`src/rtl/led_seq_ctrl.sv`:
```
// LED sequencer: drives NumLed active-low LEDs in forward chase, reverse chase,
// all-blink or off mode. Phase lengths are counted in prescaler ticks; each LED
// has its own on-time and every on-phase is followed by a fixed all-off gap.
// Mode and on-times are captured in shadow registers only at frame boundaries.
//
// Ports
//   clk_i          system clock
//   rst_ni         synchronous reset, active low
//   en_i           1 = run, 0 = hold every piece of state
//   mode_i         00 fwd chase, 01 rev chase, 10 all-blink, 11 off
//   dur_i          per-LED on-time in ticks, LED i = dur_i[i*DurW +: DurW]
//   led_n_o        LED drive, 0 = lit
//   cur_idx_o      lit LED index + 1 while on in a chase mode, else 0
//   frame_done_o   single-cycle pulse on the edge that ends a frame
module led_seq_ctrl #(
    parameter int unsigned ClkDiv   = 50_000_000,
    parameter int unsigned NumLed   = 4,
    parameter int unsigned DurW     = 4,
    parameter int unsigned GapTicks = 1
) (
    input  logic                     clk_i,
    input  logic                     rst_ni,
    input  logic                     en_i,
    input  logic [1:0]               mode_i,
    input  logic [NumLed*DurW-1:0]   dur_i,
    output logic [NumLed-1:0]        led_n_o,
    output logic [$clog2(NumLed):0]  cur_idx_o,
    output logic                     frame_done_o
);

    localparam int unsigned PreW = (ClkDiv > 1) ? $clog2(ClkDiv) : 1;
    localparam int unsigned IdxW = (NumLed > 1) ? $clog2(NumLed) : 1;
    localparam int unsigned CurW = $clog2(NumLed) + 1;

    localparam logic [1:0] ModeFwd = 2'd0;
    localparam logic [1:0] ModeRev = 2'd1;
    localparam logic [1:0] ModeAll = 2'd2;
    localparam logic [1:0] ModeOff = 2'd3;

    localparam logic [PreW-1:0] PreLast = PreW'(ClkDiv - 1);
    localparam logic [DurW-1:0] GapLast = (GapTicks > 0) ? DurW'(GapTicks - 1) : '0;
    localparam logic [IdxW-1:0] IdxMax  = IdxW'(NumLed - 1);

    typedef enum logic [1:0] {StIdle, StOn, StGap} state_e;

    state_e                  state_q;
    logic [PreW-1:0]         presc_q;
    logic [DurW-1:0]         cnt_q;
    logic [IdxW-1:0]         idx_q;
    logic [1:0]              mode_q;
    logic [NumLed*DurW-1:0]  dur_q;

    logic                    tick;
    logic [DurW-1:0]         sel_dur;
    logic [DurW-1:0]         on_last;
    logic                    phase_end;
    logic                    last_step;
    logic [IdxW-1:0]         step_idx;
    logic [IdxW-1:0]         start_idx;

    // Lit pattern for a given mode/index (all-blink lights everything).
    function automatic logic [NumLed-1:0] led_pattern(input logic [1:0]      md,
                                                      input logic [IdxW-1:0] idx);
        logic [NumLed-1:0] p;
        p = '1;
        for (int i = 0; i < NumLed; i++) begin
            if (md == ModeAll || idx == IdxW'(i)) begin
                p[i] = 1'b0;
            end
        end
        return p;
    endfunction

    function automatic logic [CurW-1:0] cur_value(input logic [1:0]      md,
                                                  input logic [IdxW-1:0] idx);
        return (md == ModeAll) ? '0 : CurW'(idx) + CurW'(1);
    endfunction

    always_comb begin
        tick = en_i && (state_q != StIdle) && (presc_q == PreLast);

        // On-time of the current phase; a zero field still lasts one tick.
        sel_dur = dur_q[DurW-1:0];
        if (mode_q != ModeAll) begin
            for (int i = 0; i < NumLed; i++) begin
                if (idx_q == IdxW'(i)) begin
                    sel_dur = dur_q[i*DurW +: DurW];
                end
            end
        end
        on_last = (sel_dur == '0) ? '0 : sel_dur - 1'b1;

        phase_end = (state_q == StOn) ? (cnt_q == on_last) : (cnt_q == GapLast);

        last_step = (mode_q == ModeAll)
                 || (mode_q == ModeFwd && idx_q == IdxMax)
                 || (mode_q == ModeRev && idx_q == '0);

        step_idx  = (mode_q == ModeRev) ? idx_q - 1'b1 : idx_q + 1'b1;
        start_idx = (mode_i == ModeRev) ? IdxMax : '0;
    end

    always_ff @(posedge clk_i) begin
        if (!rst_ni) begin
            state_q      <= StIdle;
            presc_q      <= '0;
            cnt_q        <= '0;
            idx_q        <= '0;
            mode_q       <= ModeFwd;
            dur_q        <= '0;
            led_n_o      <= '1;
            cur_idx_o    <= '0;
            frame_done_o <= 1'b0;
        end else begin
            // frame_done is an event, so it never stretches across a hold.
            frame_done_o <= 1'b0;
            if (en_i) begin
                unique case (state_q)
                    StIdle: begin
                        if (mode_i != ModeOff) begin
                            mode_q    <= mode_i;
                            dur_q     <= dur_i;
                            idx_q     <= start_idx;
                            cnt_q     <= '0;
                            presc_q   <= '0;
                            state_q   <= StOn;
                            led_n_o   <= led_pattern(mode_i, start_idx);
                            cur_idx_o <= cur_value(mode_i, start_idx);
                        end
                    end
                    StOn, StGap: begin
                        presc_q <= tick ? '0 : presc_q + 1'b1;
                        if (tick) begin
                            if (!phase_end) begin
                                cnt_q <= cnt_q + 1'b1;
                            end else begin
                                cnt_q <= '0;
                                if (state_q == StOn && GapTicks != 0) begin
                                    state_q   <= StGap;
                                    led_n_o   <= '1;
                                    cur_idx_o <= '0;
                                end else if (!last_step) begin
                                    idx_q     <= step_idx;
                                    state_q   <= StOn;
                                    led_n_o   <= led_pattern(mode_q, step_idx);
                                    cur_idx_o <= cur_value(mode_q, step_idx);
                                end else begin
                                    // Frame boundary: re-sample the controls.
                                    frame_done_o <= 1'b1;
                                    if (mode_i == ModeOff) begin
                                        state_q   <= StIdle;
                                        led_n_o   <= '1;
                                        cur_idx_o <= '0;
                                    end else begin
                                        mode_q    <= mode_i;
                                        dur_q     <= dur_i;
                                        idx_q     <= start_idx;
                                        state_q   <= StOn;
                                        led_n_o   <= led_pattern(mode_i, start_idx);
                                        cur_idx_o <= cur_value(mode_i, start_idx);
                                    end
                                end
                            end
                        end
                    end
                    default: begin
                        state_q <= StIdle;
                    end
                endcase
            end
        end
    end

endmodule

```
`config.mk`:
```
export PLATFORM = asap7
export DESIGN_NAME = led_seq_ctrl
export DESIGN_NICKNAME = d
export VERILOG_FILES = /design/src/rtl/led_seq_ctrl.sv
export SDC_FILE = /design/constraint.sdc
export NUM_CORES = 1
export LEC_CHECK = 0
export BUFFER_PORTS_ARGS = -buffer_cell BUFx2_ASAP7_75t_R
export CORE_MARGIN = 1
export CORE_UTILIZATION = 55
export CORNER = TC
export CTS_CLUSTER_SIZE = 14
export DETAILED_ROUTE_END_ITERATION = 8
export PLACE_DENSITY = 0.79
export REMOVE_ABC_BUFFERS = 1
export SYNTH_ARGS = -nofsm -noshare
export SYNTH_HDL_FRONTEND = slang
export SYNTH_SLANG_ARGS = --single-unit
```
`constraint.sdc`:
```
# times in ps, capacitances in fF
create_clock -name clk_i -period 360 [get_ports clk_i]
set_input_delay 18 -clock clk_i [delete_from_list [all_inputs] [get_ports clk_i]]
set_output_delay 18 -clock clk_i [all_outputs]
set_load 10 [all_outputs]
```
==> impl_metrics.yaml <==
placement:
  dpl.hpwl_um: 715
  io_buffer_count: 28
  place_ws_ps: -29.7
  placed_cell_area_um2: 59.3
  gp_congestion: 0.561
  placed_cells: 544
synth:
  synthFlopType: "DFFHQNx1"
  netlist_area_um2: 51.2
  yosys.area.top_type: "DFFHQNx1"
  synth.area.top_cells: "DFFHQNx1 34%, NAND2x1 8.4%, OA211x2 6.6%"
  ys_types: 29
  async_flop_share: 0
  ys_warn_count: 1
  ys_seq_elements: 60
  synth_area_per_cell_um2: 0.126
  ys_seq_area_frac: 0.342
  syn_inst: 405
  synth_top_area_share: 0.342
cts:
  path_clk_slew_ps: 36
  clockBufferDepth: 2
  clk_latency_ps: 64
  htreeDepth: 3
  clockRootBuffer: "BUFx2"
  cts_tree: "done"
  numCtsBuffers: 9
  cts.sinks: 60
global_routing:
  grt_start_max_net_pins: 44
  grt_overflow_total: 0
  grt_pass1_wl_um: 1650
  grt_pass1_vias: 3843
  grt_use_total: 0.0914
timing:
  finalSetupViolCount: 34
  hold_viol: 0
  slew_headroom: 0.525
  fin_tns_setup_ps: -491
  fin_crit_ps: 389
  report.final.slew_viol_count: 0
  fin_skew_ps: 7.66
  worstMarginPinSlew_ps: 152
  worst_slack_ps: -29.5
  period_share: 1.08
  grt_setup_unrepaired: "true"
  fmax_mhz: 2570
floorplanning:
  dieArea_um2: 136
  rows: 35
  io_pins: 29
  coreArea_um2: 90.8
  die_y_um: 11.6
  die_w_um: 11.6
  initial_core_util: 0.564
setup_path:
  crit_fanout: 8
  worstPathRequired_ps: 410
  end_kind: "flop"
  reg2regPathDepth: 11
  setup.worst_path.start_class: "flop"
  path_cells: "BUFx3 -> NAND2x1 -> OA211x2 -> OA31x2 -> OA211x2 -> AO21x1 -> XOR2x2 -> AO31x2 -> BUFx6f -> AND3x1 -> AO21x1"
  cpPeakStageDelay_ps: 71
  r2r_slack_ps: -29
  critPathSlowestCell: "DFFHQNx1"
  critPathArrivalTime_ps: 439
  critPathKind: "flop to flop"
detailed_routing:
  drt_pass1_iterations: 4
  wl_m3_um: 501
  drtIter0Drc: 115
  wl_per_cell_um: 1.65
  wl_m4_um: 86
  ant_nets: 0
  drc_errors: 0
  wirelength_m2_um: 387
  drt_wl_total_um: 1000
  vias: 4136
  viasPerCell: 6.80
job:
  drv_cap: 0
final_layout:
  areaGrowthSynthToFinish_pct: 27.3
  final_cells: 608
  drive_above_1_share: 0.480
  fin_area_um2: 65.2
  antenna_cells: 0
  nets: 554
power:
  ir_drop_uv: 4240
  p_leak_nw: 63.3
  power.density_mw_per_mm2: 10700
min_path:
  hold_depth: 3
  worstHoldPathType: "primary input to flop"
status:
  violations: "setup timing"
  run_status: "complete, but fails checks"
-- worst max-delay path, delay by kind of cell (launching register included) --
kind	cells	cell delay (ps)
xor gates and xnor gates	1	36
and+or+nand+nor	2	33
buffers and inverters	2	53
AOI/OAI and AO/OA	6	182
DFF	1	71
-- final timing paths --
check	start	endpoint
hold / removal	mode_i[1]	mode_q[1]$_SDFFE_PN0P_
setup / recovery	idx_q[1]$_SDFFE_PN0P_	cur_idx_o[1]$_SDFFE_PN0P_
setup reg to reg	idx_q[1]$_SDFFE_PN0P_	cur_idx_o[1]$_SDFFE_PN0P_
hold reg to reg	presc_q[4]$_SDFFE_PN0P_	presc_q[4]$_SDFFE_PN0P_
-- power breakdown --
group	internal (mW)	switching, mW
Combinational	0.162	0.158
Clock	0.0525	0.0739
Sequential	0.232	0.0200
Total	0.447	0.252
-- layout make-up --
cell class	instances	area [µm²]
Multi-Input combinational cell	289	31.1
Fill cell	437	25.7
Sequential cell	60	17.5
Timing Repair Buffer	135	11.5
Tap cell	70	2.04
Inverter	38	1.66
Clock buffer	13	1.17
Clock inverter	3	0.219
-- synthesized netlist by cell type (4+ instances only) --
cell type	instances
XNOR2x2	6
DFFHQNx1	60
OAI21x1	10
AND2x2	15
AOI211x1	4
OA211x2	29
BUFx2	16
OR3x1	29
OR2x2	14
NOR2x1	7
AOI21x1	6
AO32x1	5
OR4x1	8
AND4x1	16
INVx1	38
OA31x2	5
AND3x1	25
NAND2x1	49
AO21x1	21
NOR3x1	5
OA21x2	15
XOR2x2	10
-- per-layer routing --
metal  vias to the layer above  share of wire  GRT usage
M7                           -              0          0
M6                           0              0          0
M5                           0          0.028     0.0306
M4                          29          0.086     0.0225
M3                         205           0.50      0.186
M2                        2215           0.39      0.206
M1                        1687              -          -
-- cells in the final DEF (no fill, tap or decap), drive strengths merged, types with 6 or more instances in the layout --
cell type	n
AND2	15
AND3	26
AND4	16
AO21	21
AOI21	6
BUF	148
DFFHQN	60
INV	41
NAND2	50
NOR2	7
OA21	15
OA211	29
OAI21	10
OR2	14
OR3	29
OR4	8
XNOR2	6
XOR2	10
-- sequential cells by signal (all words and copies together), names as in the netlist --
| register | count |
|---|---|
| presc_q | 26 |
| dur_q | 16 |
| cnt_q | 4 |
| led_n_o | 4 |
| cur_idx_o | 3 |
| idx_q | 2 |
| mode_q | 2 |
| state_q | 2 |
| frame_done_o | 1 |
-- through the flow --
step | total power [mW] | hold slack (ps) | utilization
2_1_floorplan | 0.489 | 19.9 | -
3_3_place_gp | 0.552 | 53.6 | 0.653
3_5_place_dp | 0.557 | 53.8 | 0.653
4_1_cts | 0.691 | 0.299 | 0.704
5_1_grt | 0.720 | 5.33 | 0.717
6_report | 0.699 | 10.3 | 0.717
-- kinds of logic (layout without fill, tap and decap cells) --
group,after synthesis,after routing,synth area share
DFF,60,60,0.342
xor gates and xnor gates,16,16,0.0501
AOI/OAI and AO/OA,101,101,0.240
and+or+nand+nor,171,172,0.308
buffers and inverters,57,189,0.0604
-- repair_timing --
action | 4_1_cts | 5_1_grt
endpoints found under the setup margin | 36 | 39
setup buffers | 6 | 6
hold buffers | 30 | 4
pin swaps | 24 | 10
cloned | 2 | 0
endpoints found under the hold margin | 18 | 4
resized for setup | 6 | 6
Note: power is estimated with default switching activity, not from simulation.
